File: config.mk
export PLATFORM = ihp-sg13g2
export DESIGN_NAME = q_action_sel_flat
export DESIGN_NICKNAME = d
export VERILOG_FILES = /design/src/rtl/q_action_sel_pkg.sv /design/src/rtl/q_action_sel_if.sv /design/src/rtl/q_cmp_update.sv /design/src/rtl/q_action_sel.sv /design/src/flat_wrapper.sv
export SDC_FILE = /design/constraint.sdc
export NUM_CORES = 1
export LEC_CHECK = 0
export BUFFER_PORTS_ARGS = -buffer_cell sg13g2_buf_4
export CORE_MARGIN = 30
export CORE_UTILIZATION = 30
export DETAILED_ROUTE_END_ITERATION = 10
export GPL_TIMING_DRIVEN = 0
export PLACE_DENSITY = 0.6
export SYNTH_ARGS = -nofsm -noshare
export SYNTH_HDL_FRONTEND = slang
export SYNTH_SLANG_ARGS = --single-unit
export TNS_END_PERCENT = 20
File: constraint.sdc
create_clock -name clk -period 2.75 [get_ports clk]
set_input_delay 0.55 -clock clk [delete_from_list [all_inputs] [get_ports clk]]
set_output_delay 0.55 -clock clk [all_outputs]
set_load 0.01 [all_outputs]
File: src/rtl/q_action_sel_pkg.sv
// Shared sizing, sentinel index and FSM encoding for the Q-value action selector.
package q_pkg;
  localparam int N_CELLS = 9;
  localparam int QW      = 8;
  localparam int IDXW    = 4;
  localparam logic [IDXW-1:0] IDX_NONE = 4'hF;

  typedef enum logic [1:0] {
    S_IDLE  = 2'd0,
    S_READ  = 2'd1,
    S_DRAIN = 2'd2,
    S_DONE  = 2'd3
  } state_t;
endpackage

File: src/rtl/q_action_sel_if.sv
// Scan request, Q-table read port and result bundle; slave is the selector, master the client.
interface q_action_sel_if #(
  parameter int N_CELLS = q_pkg::N_CELLS,
  parameter int QW      = q_pkg::QW
) ();
  logic               start;
  logic [N_CELLS-1:0] occupied;
  logic               q_rd_en;
  logic [3:0]         q_addr;
  logic [QW-1:0]      q_rdata;
  logic               busy;
  logic               done;
  logic [QW-1:0]      best_q;
  logic [3:0]         best_idx;
  logic               no_move;

  modport slave (
    input  start, occupied, q_rdata,
    output q_rd_en, q_addr, busy, done, best_q, best_idx, no_move
  );

  modport master (
    output start, occupied, q_rdata,
    input  q_rd_en, q_addr, busy, done, best_q, best_idx, no_move
  );
endinterface

File: src/rtl/q_cmp_update.sv
// Masked running-max step: one Q-value per valid cycle, strict greater-than keeps the lowest index on ties.
// nxt_* is the post-compare view so the caller can capture the final cell in the same cycle.
module q_cmp_update
  import q_pkg::*;
#(
  parameter int N_CELLS = q_pkg::N_CELLS,
  parameter int QW      = q_pkg::QW
) (
  input  logic               clk,
  input  logic               rst_n,
  input  logic               clr,
  input  logic               rd_vld,
  input  logic [IDXW-1:0]    idx,
  input  logic [N_CELLS-1:0] mask,
  input  logic [QW-1:0]      rdata,
  output logic [QW-1:0]      nxt_max,
  output logic [IDXW-1:0]    nxt_idx,
  output logic               nxt_vld
);
  logic [QW-1:0]   run_max;
  logic [IDXW-1:0] run_idx;
  logic            run_vld;

  always_comb begin
    nxt_max = run_max;
    nxt_idx = run_idx;
    nxt_vld = run_vld;
    if (rd_vld && !mask[idx] && (!run_vld || (rdata > run_max))) begin
      nxt_max = rdata;
      nxt_idx = idx;
      nxt_vld = 1'b1;
    end
  end

  always_ff @(posedge clk or negedge rst_n) begin
    if (!rst_n) begin
      run_max <= '0;
      run_idx <= IDX_NONE;
      run_vld <= 1'b0;
    end else if (clr) begin
      run_max <= '0;
      run_idx <= IDX_NONE;
      run_vld <= 1'b0;
    end else begin
      run_max <= nxt_max;
      run_idx <= nxt_idx;
      run_vld <= nxt_vld;
    end
  end
endmodule

File: src/rtl/q_action_sel.sv
// Scans N_CELLS Q-values once per start and reports the best free cell; start to done is 11 cycles.
// Starts arriving outside IDLE are dropped, never queued.
module q_action_sel
  import q_pkg::*;
#(
  parameter int N_CELLS = q_pkg::N_CELLS,
  parameter int QW      = q_pkg::QW
) (
  input  logic            clk,
  input  logic            rst_n,
  q_action_sel_if.slave   bus
);
  state_t             state, state_nxt;
  logic [IDXW-1:0]    addr;
  logic [N_CELLS-1:0] mask;
  logic               rd_vld_d;
  logic [IDXW-1:0]    idx_d;
  logic               accept;
  logic               last_rd;
  logic [QW-1:0]      nxt_max;
  logic [IDXW-1:0]    nxt_idx;
  logic               nxt_vld;

  assign accept  = (state == S_IDLE) && bus.start;
  assign last_rd = (state == S_READ) && (addr == IDXW'(N_CELLS - 1));

  always_ff @(posedge clk or negedge rst_n) begin
    if (!rst_n) state <= S_IDLE;
    else        state <= state_nxt;
  end

  always_comb begin
    state_nxt = state;
    case (state)
      S_IDLE:  if (bus.start) state_nxt = S_READ;
      S_READ:  if (last_rd)   state_nxt = S_DRAIN;
      S_DRAIN: state_nxt = S_DONE;
      S_DONE:  state_nxt = S_IDLE;
      default: state_nxt = S_IDLE;
    endcase
  end

  always_comb begin
    bus.q_rd_en = 1'b0;
    bus.busy    = 1'b0;
    bus.done    = 1'b0;
    case (state)
      S_READ:  begin bus.q_rd_en = 1'b1; bus.busy = 1'b1; end
      S_DRAIN: bus.busy = 1'b1;
      S_DONE:  begin bus.busy = 1'b1; bus.done = 1'b1; end
      default: ;
    endcase
  end

  assign bus.q_addr = addr;

  always_ff @(posedge clk or negedge rst_n) begin
    if (!rst_n) begin
      addr <= '0;
    end else if (state == S_READ) begin
      addr <= last_rd ? '0 : addr + 1'b1;
    end
  end

  // Mask is frozen at the accepted start so mid-scan edits to occupied cannot leak in.
  always_ff @(posedge clk or negedge rst_n) begin
    if (!rst_n)      mask <= '0;
    else if (accept) mask <= bus.occupied;
  end

  // Read data lags the strobe by one cycle; carry the index alongside it.
  always_ff @(posedge clk or negedge rst_n) begin
    if (!rst_n) begin
      rd_vld_d <= 1'b0;
      idx_d    <= '0;
    end else begin
      rd_vld_d <= (state == S_READ);
      idx_d    <= addr;
    end
  end

  q_cmp_update #(
    .N_CELLS (N_CELLS),
    .QW      (QW)
  ) u_cmp (
    .clk     (clk),
    .rst_n   (rst_n),
    .clr     (accept),
    .rd_vld  (rd_vld_d),
    .idx     (idx_d),
    .mask    (mask),
    .rdata   (bus.q_rdata),
    .nxt_max (nxt_max),
    .nxt_idx (nxt_idx),
    .nxt_vld (nxt_vld)
  );

  // Last cell is compared on the DRAIN->DONE edge, so capture the post-compare value there.
  always_ff @(posedge clk or negedge rst_n) begin
    if (!rst_n) begin
      bus.best_q   <= '0;
      bus.best_idx <= IDX_NONE;
      bus.no_move  <= 1'b0;
    end else if (state == S_DRAIN) begin
      bus.best_q   <= nxt_vld ? nxt_max : '0;
      bus.best_idx <= nxt_vld ? nxt_idx : IDX_NONE;
      bus.no_move  <= !nxt_vld;
    end
  end
endmodule

File: src/flat_wrapper.sv
// flat-port wrapper written by rule: the top's interface ports become plain ports
module q_action_sel_flat import q_pkg::*;
#(
  parameter int N_CELLS = q_pkg::N_CELLS,
  parameter int QW      = q_pkg::QW
)
  (clk, rst_n, bus_start, bus_occupied, bus_q_rdata, bus_q_rd_en, bus_q_addr, bus_busy, bus_done, bus_best_q, bus_best_idx, bus_no_move);
  q_action_sel_if #(.N_CELLS(N_CELLS), .QW(QW)) bus_i ();
  input  logic clk;
  input  logic rst_n;
  input wire logic [$bits(bus_i.start)-1:0] bus_start;
  input wire logic [$bits(bus_i.occupied)-1:0] bus_occupied;
  input wire logic [$bits(bus_i.q_rdata)-1:0] bus_q_rdata;
  output wire logic [$bits(bus_i.q_rd_en)-1:0] bus_q_rd_en;
  output wire logic [$bits(bus_i.q_addr)-1:0] bus_q_addr;
  output wire logic [$bits(bus_i.busy)-1:0] bus_busy;
  output wire logic [$bits(bus_i.done)-1:0] bus_done;
  output wire logic [$bits(bus_i.best_q)-1:0] bus_best_q;
  output wire logic [$bits(bus_i.best_idx)-1:0] bus_best_idx;
  output wire logic [$bits(bus_i.no_move)-1:0] bus_no_move;
  assign bus_i.start = bus_start;
  assign bus_i.occupied = bus_occupied;
  assign bus_i.q_rdata = bus_q_rdata;
  assign bus_q_rd_en = bus_i.q_rd_en;
  assign bus_q_addr = bus_i.q_addr;
  assign bus_busy = bus_i.busy;
  assign bus_done = bus_i.done;
  assign bus_best_q = bus_i.best_q;
  assign bus_best_idx = bus_i.best_idx;
  assign bus_no_move = bus_i.no_move;
  q_action_sel #(.N_CELLS(N_CELLS), .QW(QW)) u_core (.clk(clk), .rst_n(rst_n), .bus(bus_i));
endmodule
### Word level (Yosys, flattened, before mapping)

Index checks and enable logic that the tools add are counted.

| storage, ports and cells | value |
|---|---|
| logic and storage cells | 48 |
| register bits after elaboration | 46 |

| cells by class | value |
|---|---|
| reductions and logical operators | 11 |
| eq/ne operators | 6 |
| multiplexer cells | 17 |
| add/sub/neg operators | 1 |
| order comparisons | 2 |

Operator list:

| kind | count |
|---|---|
| $mux W8 | 3 |
| $mux W4 | 4 |
| $gt A8 B8 Y1 | 1 |
| $pmux W2 S4 | 1 |
| $mux W1 | 6 |
| $lt A4 B5 Y1 const B | 1 |
| $add A4 B1 Y4 const B | 1 |
| $bmux W1 S4 | 1 |
| $eq A2 B2 Y1 const B | 2 |
| $eq A4 B4 Y1 const B | 1 |
| $logic_and A1 B1 Y1 | 4 |
| $mux W2 | 2 |
| $logic_not A1 Y1 | 3 |
| $reduce_or A3 Y1 | 1 |
| $eq A2 B1 Y1 const B | 1 |
| $logic_not A2 Y1 | 1 |
| $ne A2 B1 Y1 const B | 1 |
| $ne A2 B2 Y1 const B | 1 |
| $reduce_and A2 Y1 | 1 |
| $logic_or A1 B1 Y1 | 1 |

### Logic depth before layout (Yosys ltp)

Gate-level depths: netlist of run 1.

| logic depth | value |
|---|---|
| depth in word-level cells | 7 |
| depth in mapped cells | 9 |
| mapped depth without buffers | 7 |

### Cells and area by module

Synthesis of run 1 repeated with hierarchy kept, for this count alone.

| unflattened totals | value |
|---|---|
| cells, all modules | 211 |
| area total of the unflattened synthesis | 4053.3 sq um |

By module, submodules not included:

| module | times used | area each (sq um) | cells an instance |
|---|---|---|---|
| q_action_sel | 1 | 2396.8 | 112 |
| q_cmp_update | 1 | 1656.5 | 99 |

### Least setup slack after synthesis of run 1

No wires, ideal clock.

| timing | value |
|---|---|
| kind | in2reg |
| start | input bus_q_rdata[5] |
| end | register u_core.u_cmp.run_max[5] |
| stages on the path | 9 |
| path slack | 1136 ps |
| data arrival time | 1488 ps |
| setup time | 127 ps |
| buffers on the path | 2 |
| cell sequence | xnor2_1 -> nand4_1 -> nor4_2 -> a21oi_1 -> nor2b_2 -> buf_8 -> buf_16 -> nand2b_1 -> a21oi_1 |

| between the ends | value |
|---|---|
| longest elaborated chain between the ends | 5 |

RTL lines:

| what | RTL line | source |
|---|---|---|
| start: declaration | flat_wrapper.sv:13 | `input wire logic [$bits(bus_i.q_rdata)-1:0] bus_q_rdata;` |
| $gt A8 B8 Y1 | q_cmp_update.sv:28 | `if (rd_vld && !mask[idx] && (!run_vld \|\| (rdata > run_max))) begin` |
| $logic_or A1 B1 Y1 | q_cmp_update.sv:28 |  |
| $logic_and A1 B1 Y1 | q_cmp_update.sv:28 |  |
| $mux W8 * | q_cmp_update.sv:28 |  |
| $mux W8 * | q_cmp_update.sv:40 | `end else if (clr) begin` |
| end signal: assignment | q_cmp_update.sv:45 | `run_max <= nxt_max;` |
| end: declaration | q_cmp_update.sv:20 | `logic [QW-1:0] run_max;` |

Mark *: on every way between the ends. The rest lies on a longest branch, timed or not.
A chain may end at the register's enable or synchronous reset.

### Worst setup path in the final report of run 1

| timing | value |
|---|---|
| start | input bus_q_rdata[5] |
| end | register u_core.u_cmp.run_max[6] |

| between the ends | value |
|---|---|
| longest elaborated chain between the ends | 5 |

RTL lines:

| what | RTL line |
|---|---|
| $gt A8 B8 Y1 | q_cmp_update.sv:28 |
| $logic_or A1 B1 Y1 | q_cmp_update.sv:28 |
| $logic_and A1 B1 Y1 | q_cmp_update.sv:28 |
| $mux W8 | q_cmp_update.sv:28 |
| $mux W8 | q_cmp_update.sv:40 |

No other way between the ends.

==> results of run 1 <==
[worst register-to-register path: cells and delay by family (launching register included)]
kind | cells | stage delay, ns
muxes | 2 | 0.43
buffers and inverters | 4 | 0.61
AOI/OAI and AO/OA | 3 | 0.30
and+or+nand+nor | 2 | 0.24
DFF | 1 | 0.27
[power by group through the flow]
stage / combinational, uW / sequential, uW / clock (uW)
2_1_floorplan: 718 / 1480 / 0
3_3_place_gp: 1030 / 1500 / 0
3_5_place_dp: 1070 / 1510 / 0
4_1_cts: 1070 / 1500 / 273
5_1_grt: 1150 / 1520 / 295
6_report: 1060 / 1490 / 264
[placed cells by master (no fill, tap or decap), types with 5 or more instances in the layout]
cell type / Yosys / final
and2_1: 7 / 7
nor2_1: 6 / 6
buf_4: 0 / 48
a21oi_1: 14 / 14
o21ai_1: 9 / 9
buf_1: 6 / 23
nand2b_1: 16 / 16
nand2_1: 28 / 28
nand3_1: 33 / 33
mux2_1: 16 / 16
dfrbpq_1: 46 / 46
inv_1: 17 / 19
xnor2_1: 5 / 5
[logic make-up after synthesis]
| kind of cell | count (synthesis) |
|---|---|
| multiplexers | 18 |
| AND/OR/NAND/NOR | 108 |
| buffers and inverters | 27 |
| XOR/XNOR | 8 |
| AO/OA/AOI/OAI | 28 |
| flip-flops | 46 |
[path summary, 6_finish.rpt]
check                      slack (ns)  cells past startpoint                           endpoint                             start
min in group asynchronous        0.67                      2  u_core.u_cmp.run_max[1]$_DFF_PN0_                             rst_n
max in group asynchronous        1.38                      5   u_core.bus.q_addr[2]$_DFFE_PN0P_                             rst_n
hold / removal                   0.26                      0          u_core.idx_d[3]$_DFF_PN0_  u_core.bus.q_addr[3]$_DFFE_PN0P_
setup reg to reg                 0.79                     11  u_core.u_cmp.run_max[6]$_DFF_PN0_         u_core.idx_d[0]$_DFF_PN0_
setup / recovery                 0.71                     12  u_core.u_cmp.run_max[6]$_DFF_PN0_                    bus_q_rdata[5]
hold reg to reg                  0.26                      0          u_core.idx_d[3]$_DFF_PN0_  u_core.bus.q_addr[3]$_DFFE_PN0P_
[sequential cells by signal (all words and copies together), names as in the netlist, 2 cells and up]
name                  count
u_core.bus.best_idx       4
u_core.bus.best_q         8
u_core.bus.q_addr         4
u_core.idx_d              4
u_core.mask               9
u_core.state              2
u_core.u_cmp.run_idx      4
u_core.u_cmp.run_max      8
[area by class of cell]
type                    instances  area, um^2
clock inverters                 2        10.9
fillers                       901        8790
inverters                      17        92.5
repair buffers                 56         689
multi-input cells             162        1740
clock buffers                   9         131
plain buffers                  10         131
flip-flops and latches         46        2250
[metal layers]
metal,track usage [%],wire (um),vias to the layer above
Metal3,5.79,3720,7
Metal4,0,26,0
Metal1,-,-,973
Metal2,8.28,4180,813
Metal5,0,0,-
[metrics by stage]
stage / hold WS [ns] / util [%] / cell area [um^2] / std cells / setup slack, ns
2_1_floorplan: 0.255 / - / 4210 / 235 / 1.14
3_3_place_gp: 0.253 / 34.5 / 4780 / 274 / 0.889
3_5_place_dp: 0.252 / 35.4 / 4900 / 291 / 0.474
4_1_cts: 0.264 / 36.5 / 5040 / 302 / 0.711
5_1_grt: 0.279 / 36.5 / 5040 / 302 / 0.616
6_report: 0.263 / 36.5 / 5040 / 302 / 0.713
==> impl_metrics.env, run 1 <==
export IMPL_outcome="finished clean"
export IMPL_fin_crit_ns=2.04
export IMPL_drive_gt1_share_pct=18.2
export IMPL_clockBufferDepth=2
export IMPL_finalSetupViolCount=0
export IMPL_root_buffer="buf_4"
export IMPL_skew_ns=0.00436
export IMPL_clkPwrFrac_pct=9.4
export IMPL_p_sw_share_pct=25.9
export IMPL_p_sw_uw=729
export IMPL_synthXorXnorAreaFrac_pct=2.76
export IMPL_coreArea_um2=13800
export IMPL_cts_resized_gates=0
export IMPL_drt_antenna_violating_nets=0
export IMPL_crit_type="input pin to flip-flop"
export IMPL_cts_tree="built"
export IMPL_clk_pin_slew_ns=0.04
export IMPL_synth_ff_type="dfrbpq_1"
export IMPL_hpwl_mm=6.46
export IMPL_cts_buffers=9
export IMPL_synth_area_leaders="dfrbpq_1 53%, nand3_1 7.1%, mux2_1 6.9%"
export IMPL_synth_nets=255
export IMPL_synth_largest_area_cell="dfrbpq_1"
export IMPL_dr_pass1_iters=4
export IMPL_synthTopCellsByCount="46 x dfrbpq_1, 33 x nand3_1, 28 x nand2_1, 17 x inv_1"
export IMPL_p_leak_uw=0.573
export IMPL_yosysWarnings=1
export IMPL_cts_sinks=46
export IMPL_grt_max_degree=9
export IMPL_setup_tns_ns=0
export IMPL_synth_comb_area_leader="simple AND/OR/NAND/NOR gates"
export IMPL_via_per_inst=5.94
export IMPL_grt_pass1_vias=1913
export IMPL_drv_cap=0
export IMPL_die_area_um2=31900
export IMPL_critPathMaxStageDelay_ns=0.26
export IMPL_start_util_pct=30.4
export IMPL_synth_cell_types=28
export IMPL_clk_latency_ns=0.23
export IMPL_worst_ep_required_time_ns=2.85
export IMPL_syn_inst=235
export IMPL_tightest_slew_ns=0.267
export IMPL_power_share_combinational_pct=37.6
export IMPL_drv_fanout=0
export IMPL_relSlewSlack_pct=89.4
export IMPL_htreeDepth=3
export IMPL_drtIter0Drc=68
export IMPL_grt_usage_pct=3.45
export IMPL_postCtsHoldBufs=0
export IMPL_min_path_type="flip-flop to flip-flop"
export IMPL_fin_nets=322
export IMPL_syn_avg_cell_area_um2=17.9
export IMPL_hold_viol=0
export IMPL_io_pins=40
export IMPL_synth_area_um2=4210
export IMPL_internal_power_uw=2080
export IMPL_post_cts_setup_buffers=0
export IMPL_cp_start_kind="input pin"
export IMPL_synth_compound_area_share_pct=6.63
export IMPL_io_buffers=39
export IMPL_rsz0062_at_grt="no"
export IMPL_drc=0
export IMPL_arrival_ns=2.14
export IMPL_crit_family="simple AND/OR/NAND/NOR gates"
export IMPL_routed_wl_mm=7.93
export IMPL_timing_fmax_mhz=491
export IMPL_slowest_stage="nor4_2"
export IMPL_synthToLayoutAreaGrowth_pct=19.7
export IMPL_vias=1793
export IMPL_tapCellCount=0
export IMPL_diodes=0
export IMPL_cp_max_fo=8
export IMPL_maxSlewViolCount=0
export IMPL_ir_worst_vdd_uv=4770
export IMPL_ys_ff_latch=46
export IMPL_antenna_found_initial=0
export IMPL_worstPathCellList="buf_4 > xnor2_1 > nand4_1 > nor4_2 > a21oi_1 > nor2b_2 > buf_8 > buf_1 > buf_16 > buf_1 > nand2b_1 > a21oi_1"
export IMPL_grt_overflow_total=0
export IMPL_synthMuxAreaShare_pct=8.70
export IMPL_die_w_um=179
export IMPL_p_per_area_nw_per_um2=557
export IMPL_seq_area_frac_synth_pct=53.5
export IMPL_yosysMostFrequentCell="dfrbpq_1"
export IMPL_critPathCaptureType="flip-flop"
export IMPL_grt_pass1_wl_mm=12.2
export IMPL_rows=31
export IMPL_synth_simple_area_share_pct=23.1
export IMPL_synth_top_area_share_pct=53.5
export IMPL_seqPwrFrac_pct=53.0
export IMPL_finalCritPeriodShare_pct=74.1
export IMPL_gp_congestion=0.491
export IMPL_finalPower_uw=2810
export IMPL_cp_num_buf_inv=5
export IMPL_die_height_um=179
export IMPL_detail_route_wl_per_cell_um=26.3
(Power assumes the default switching activity.)
==> run 2, diff against run 1 <==
PLACE_DENSITY = 0.62   (was 0.6)
clock period = 1.72 ns   (was 2.75 ns; I/O delays follow)
==> impl_metrics.env, run 2 (synthesized netlist as in run 1, its figures left out) <==
export IMPL_outcome="finished clean"
export IMPL_slowest_stage="mux4_1"
export IMPL_cts_tree="built"
export IMPL_hold_viol=0
export IMPL_grt_max_degree=9
export IMPL_power_share_combinational_pct=38.1
export IMPL_finalSetupViolCount=0
export IMPL_dr_pass1_iters=4
export IMPL_clk_latency_ns=0.23
export IMPL_drt_antenna_violating_nets=0
export IMPL_top_layer="Metal4"
export IMPL_tapCellCount=0
export IMPL_drive_gt1_share_pct=20.7
export IMPL_cp_num_cells=11
export IMPL_crit_type="flip-flop to flip-flop"
export IMPL_ir_worst_vdd_uv=9260
export IMPL_p_sw_uw=1180
export IMPL_htreeDepth=3
export IMPL_cts_sinks=46
export IMPL_cp_startpoint="u_core.idx_d[0]$_DFF_PN0_"
export IMPL_start_util_pct=30.4
export IMPL_reg2reg_from="u_core.idx_d[0]$_DFF_PN0_"
export IMPL_r2r_end="u_core.u_cmp.run_max[7]$_DFF_PN0_"
export IMPL_dr_wl_metal3_mm=3.67
export IMPL_io_buffers=39
export IMPL_crit_path_end="u_core.u_cmp.run_max[7]$_DFF_PN0_"
export IMPL_final_common_cell="buf_4"
export IMPL_grt_usage_pct=3.51
export IMPL_fin_crit_ns=1.62
export IMPL_timing_fmax_mhz=618
export IMPL_root_buffer="buf_4"
export IMPL_tightest_slew_ns=0.267
export IMPL_final_cell_mix="50 x buf_4, 41 x dfrbpq_1, 33 x nand3_1"
export IMPL_relSlewSlack_pct=89.4
export IMPL_worstPathCellList="mux4_1 > mux2_1 > a21o_1 > a21oi_1 > nor2b_2 > buf_8 > buf_4 > buf_16 > buf_4 > nand2_1 > a21oi_1"
export IMPL_p_per_area_nw_per_um2=895
export IMPL_rr_worst_depth=11
export IMPL_routed_wl_mm=7.98
export IMPL_critPathMaxStageDelay_ns=0.24
export IMPL_clk_pin_slew_ns=0.05
export IMPL_cp_max_fo=8
export IMPL_cp_num_buf_inv=4
export IMPL_nFillCells=895
export IMPL_skew_ns=0.00996
export IMPL_largest_register="u_core.mask"
export IMPL_die_w_um=179
export IMPL_wl_metal2_mm=4.28
export IMPL_cts_buffers=9
export IMPL_placedCellCount=290
export IMPL_p_sw_share_pct=25.8
export IMPL_gp_congestion=0.494
export IMPL_via_per_inst=5.86
export IMPL_rows=31
export IMPL_critPathCaptureType="flip-flop"
export IMPL_worst_ep_required_time_ns=1.82
export IMPL_antenna_found_initial=0
export IMPL_internal_power_uw=3380
export IMPL_fin_nets=325
export IMPL_drtIter0Drc=63
export IMPL_die_area_um2=31900
export IMPL_seqPwrFrac_pct=52.4
export IMPL_whs_ns=0.263
export IMPL_grt_overflow_total=0
export IMPL_largest_reg_flops=9
export IMPL_io_pins=40
export IMPL_drc=0
export IMPL_clkPwrFrac_pct=9.4
export IMPL_arrival_ns=1.72
export IMPL_r2r_slack_ns=0.10
export IMPL_die_height_um=179
export IMPL_reg_top3="u_core.mask: 9 flops, u_core.bus.best_q: 8 flops, u_core.u_cmp.run_max: 8 flops"
export IMPL_coreArea_um2=13800
export IMPL_vias=1787
export IMPL_diodes=0
export IMPL_min_path_type="flip-flop to flip-flop"
export IMPL_crit_family="multiplexers"
export IMPL_maxSlewViolCount=0
export IMPL_grt_pass1_vias=1923
export IMPL_cp_start_kind="flip-flop"
export IMPL_hpwl_mm=6.40
export IMPL_synthToLayoutAreaGrowth_pct=20.8
export IMPL_drv_fanout=0
export IMPL_stdcell_count=305
export IMPL_grt_pass1_wl_mm=12.4
export IMPL_detail_route_wl_per_cell_um=26.2
export IMPL_clockBufferDepth=2
export IMPL_metal4_length_um=27
export IMPL_p_leak_uw=0.571
export IMPL_finalCritPeriodShare_pct=94.1
export IMPL_drv_cap=0
==> run 2: worst min-delay path by stage <==
stage	from	end	depth (start not counted)
finish	u_core.bus.q_addr[0]$_DFFE_PN0P_	u_core.idx_d[0]$_DFF_PN0_	0
global route	bus_start	u_core.u_cmp.run_idx[3]$_DFF_PN1_	2
CTS	u_core.bus.q_addr[0]$_DFFE_PN0P_	u_core.idx_d[0]$_DFF_PN0_	0
detailed placement	u_core.bus.q_addr[0]$_DFFE_PN0P_	u_core.idx_d[0]$_DFF_PN0_	0
global placement	u_core.bus.q_addr[3]$_DFFE_PN0P_	u_core.idx_d[3]$_DFF_PN0_	0
floorplan	u_core.bus.q_addr[3]$_DFFE_PN0P_	u_core.idx_d[3]$_DFF_PN0_	0
==> run 2: what timing repair did <==
action                                  4_1_cts  5_1_grt
setup buffers                                 0        4
cloned                                        0        0
gates resized for setup                       3        6
endpoints found under the setup margin       11       10
hold buffers                                  0        0
pin swaps                                     1        3
==> run 2: area by class of cell <==
type / count / area [um^2] / share of cell area [%]
inverters: 17 / 92.5 / 1.82
flip-flops and latches: 46 / 2260 / 44.4
plain buffers: 10 / 131 / 2.57
clock buffers: 9 / 131 / 2.57
multi-input cells: 162 / 1740 / 34.1
clock inverters: 2 / 10.9 / 0.214
repair buffers: 59 / 728 / 14.3
==> run 2: layer usage <==
layer | GRT usage [%] | up-vias
Metal5 | 0 | -
Metal4 | 0 | 0
Metal3 | 5.73 | 10
Metal2 | 8.60 | 798
Metal1 | - | 979
==> run 2: power groups by stage <==
stage / clock, uW / combinational, uW / sequential, uW
3_3_place_gp: 0 / 1640 / 2400
6_report: 430 / 1740 / 2390
4_1_cts: 443 / 1720 / 2390
3_5_place_dp: 0 / 1700 / 2410
5_1_grt: 478 / 1910 / 2430
2_1_floorplan: 0 / 1150 / 2360
==> run 2: metrics by stage <==
stage                     instance area [um^2]  setup TNS [ns]  power (uW)  util [%]  setup slack (ns)
final                                     5090               0        4560      36.8             0.101
after global routing                      5090         -0.0133        4820      36.8           -0.0103
after detailed placement                  4900           -2.48        4110      35.4            -0.328
after floorplan                           4210               0        3510         -             0.312
after global placement                    4780               0        4040      34.5            0.0658
after CTS                                 5040               0        4550      36.4           0.00284
==> run 3, diff against run 2 <==
ABC_AREA = 1   (was default)
CORE_UTILIZATION = 50   (was 30)
PLACE_DENSITY = 0.89   (was 0.62)
==> impl_metrics.env, run 3 <==
export IMPL_placedCellCount=311
export IMPL_synthXorXnorAreaFrac_pct=1.08
export IMPL_final_cell_mix="86 x nand2_1, 49 x buf_4, 45 x dfrbpq_1"
export IMPL_cts_tree="built"
export IMPL_critPathMaxStageDelay_ns=0.21
export IMPL_cts_sinks=46
export IMPL_p_leak_uw=0.212
export IMPL_routed_wl_mm=8.00
export IMPL_min_path_type="flip-flop to flip-flop"
export IMPL_ir_worst_vdd_uv=3980
export IMPL_postCtsHoldBufs=0
export IMPL_detail_route_wl_per_cell_um=24.6
export IMPL_synth_top_area_share_pct=55.8
export IMPL_fin_crit_ns=1.57
export IMPL_grt_max_degree=9
export IMPL_drt_antenna_violating_nets=0
export IMPL_synthTopCellsByCount="86 x nand2_1, 46 x dfrbpq_1, 28 x a21oi_1, 27 x inv_1, 17 x nor2_1"
export IMPL_antenna_found_initial=0
export IMPL_seq_area_frac_synth_pct=55.8
export IMPL_synth_simple_area_share_pct=22.8
export IMPL_rows=23
export IMPL_synth_area_um2=4040
export IMPL_final_common_cell="nand2_1"
export IMPL_crit_family="buffers and inverters"
export IMPL_synth_comb_area_leader="simple AND/OR/NAND/NOR gates"
export IMPL_drv_fanout=0
export IMPL_synth_compound_area_share_pct=11.1
export IMPL_slowest_stage="dfrbpq_2"
export IMPL_die_w_um=150
export IMPL_die_height_um=150
export IMPL_yosysWarnings=1
export IMPL_finalSetupViolCount=0
export IMPL_synth_largest_area_cell="dfrbpq_1"
export IMPL_root_buffer="buf_4"
export IMPL_cp_start_kind="flip-flop"
export IMPL_relSlewSlack_pct=88.5
export IMPL_synthToLayoutAreaGrowth_pct=21.0
export IMPL_hold_viol=0
export IMPL_drv_cap=0
export IMPL_synth_ff_type="dfrbpq_1"
export IMPL_outcome="finished clean"
export IMPL_cts_buffers=9
export IMPL_gp_congestion=0.478
export IMPL_syn_inst=257
export IMPL_dr_pass1_iters=4
export IMPL_grt_pass1_wl_mm=12.5
export IMPL_tapCellCount=0
export IMPL_synthMuxAreaShare_pct=2.25
export IMPL_arrival_ns=1.69
export IMPL_largest_reg_flops=9
export IMPL_drive_gt1_share_pct=21.2
export IMPL_crit_type="flip-flop to flip-flop"
export IMPL_final_area_um2=4880
export IMPL_p_per_area_nw_per_um2=891
export IMPL_ys_ff_latch=46
export IMPL_skew_ns=0.00392
export IMPL_critPathCaptureType="flip-flop"
export IMPL_finalPower_uw=4350
export IMPL_largest_register="u_core.mask"
export IMPL_hpwl_mm=6.49
export IMPL_synth_cell_types=24
export IMPL_finalCritPeriodShare_pct=91.5
export IMPL_dpl_cell_area_um2=4710
export IMPL_syn_avg_cell_area_um2=15.7
export IMPL_io_pins=40
export IMPL_maxSlewViolCount=0
export IMPL_via_per_inst=5.79
export IMPL_yosysMostFrequentCell="nand2_1"
export IMPL_fin_nets=345
export IMPL_grt_overflow_total=0
export IMPL_worst_ep_required_time_ns=1.83
export IMPL_tightest_slew_ns=0.289
export IMPL_synth_nets=277
export IMPL_clockBufferDepth=2
export IMPL_coreArea_um2=7760
export IMPL_io_buffers=39
export IMPL_timing_fmax_mhz=635
export IMPL_diodes=0
export IMPL_drc=0
export IMPL_vias=1883
export IMPL_htreeDepth=3
export IMPL_grt_usage_pct=5.07
export IMPL_cp_max_fo=8
export IMPL_synth_area_leaders="dfrbpq_1 56%, nand2_1 15%, a21oi_1 6.3%"
export IMPL_reg_top3="u_core.mask: 9 flops, u_core.bus.best_q: 8 flops, u_core.u_cmp.run_max: 8 flops"
export IMPL_die_area_um2=22500
export IMPL_rsz0062_at_grt="no"
export IMPL_worstPathCellList="buf_16 > buf_2 > a21oi_2 > o21ai_1 > nand2_1 > o21ai_1 > inv_1 > o21ai_1 > buf_2 > a21oi_2 > buf_8 > buf_2 > nand2_1 > nand2_1"
export IMPL_cp_num_buf_inv=6
export IMPL_grt_pass1_vias=1899
export IMPL_start_util_pct=52.0
export IMPL_stdcell_count=325
export IMPL_clk_latency_ns=0.23
export IMPL_drtIter0Drc=149
export IMPL_clk_pin_slew_ns=0.04
[run 3: cell count changes after synthesis, sizes merged, moves of 4 or more]
cell,change
inv,+13
xnor2,-4
nand2,+59
mux2,-11
nand2b,-13
nand3,-30
nor2,+13
a21oi,+19
and2,-7
a221oi,-4
[run 3: path summary, 6_finish.rpt]
kind	from	end	slack, ns	depth (start not counted)
worst min register to register	u_core.bus.q_addr[2]$_DFFE_PN0P_	u_core.idx_d[2]$_DFF_PN0_	0.26	0
worst max register to register	u_core.idx_d[2]$_DFF_PN0_	u_core.bus.best_q[5]$_DFFE_PN0P_	0.15	14
max in group asynchronous	rst_n	u_core.state[0]$_DFFE_PN0P_	0.93	3
worst min-delay path	u_core.bus.q_addr[2]$_DFFE_PN0P_	u_core.idx_d[2]$_DFF_PN0_	0.26	0
min in group asynchronous	rst_n	u_core.u_cmp.run_max[4]$_DFF_PN0_	0.43	2
worst max-delay path	u_core.idx_d[2]$_DFF_PN0_	u_core.bus.best_q[5]$_DFFE_PN0P_	0.15	14
[run 3: logic make-up after synthesis]
group / after synthesis
flip-flops: 46
AND/OR/NAND/NOR: 120
buffers and inverters: 37
AO/OA/AOI/OAI: 46
multiplexers: 5
XOR/XNOR: 3
[run 3: layout make-up]
type | count | area, um^2
buffer | 7 | 114
clock buffer | 9 | 131
clock inverter | 2 | 10.9
fill | 396 | 2880
inverter | 30 | 169
multi-input combinational | 174 | 1500
sequential | 46 | 2260
timing repair buffer | 57 | 706
[run 3: routing by layer]
layer   vias to the layer above  track usage [%]  routed length, um
Metal1                      985                -                  -
Metal4                        0                0                193
Metal2                      851             14.4               4780
Metal5                        -                0                  0
Metal3                       47             6.77               3030
[run 3: where the power goes]
| group | internal [uW] | switching (uW) |
|---|---|---|
| clock | 196 | 227 |
| sequential | 2150 | 209 |
| combinational | 733 | 837 |
[run 3: metrics by stage]
stage	hold WS, ns	worst slack, ns	utilization [%]	TNS, ns
2_1_floorplan	0.244	0.386	-	0
3_3_place_gp	0.244	0.159	59.3	0
3_5_place_dp	0.245	-0.0586	60.7	-0.535
4_1_cts	0.257	0.0237	62.7	0
5_1_grt	0.271	0.0224	62.9	0
6_report	0.259	0.146	62.9	0
[run 3: timing repair]
action	in CTS	in global routing
setup endpoints to repair	11	17
pin swaps	1	2
resized for setup	0	5
setup buffers	2	1
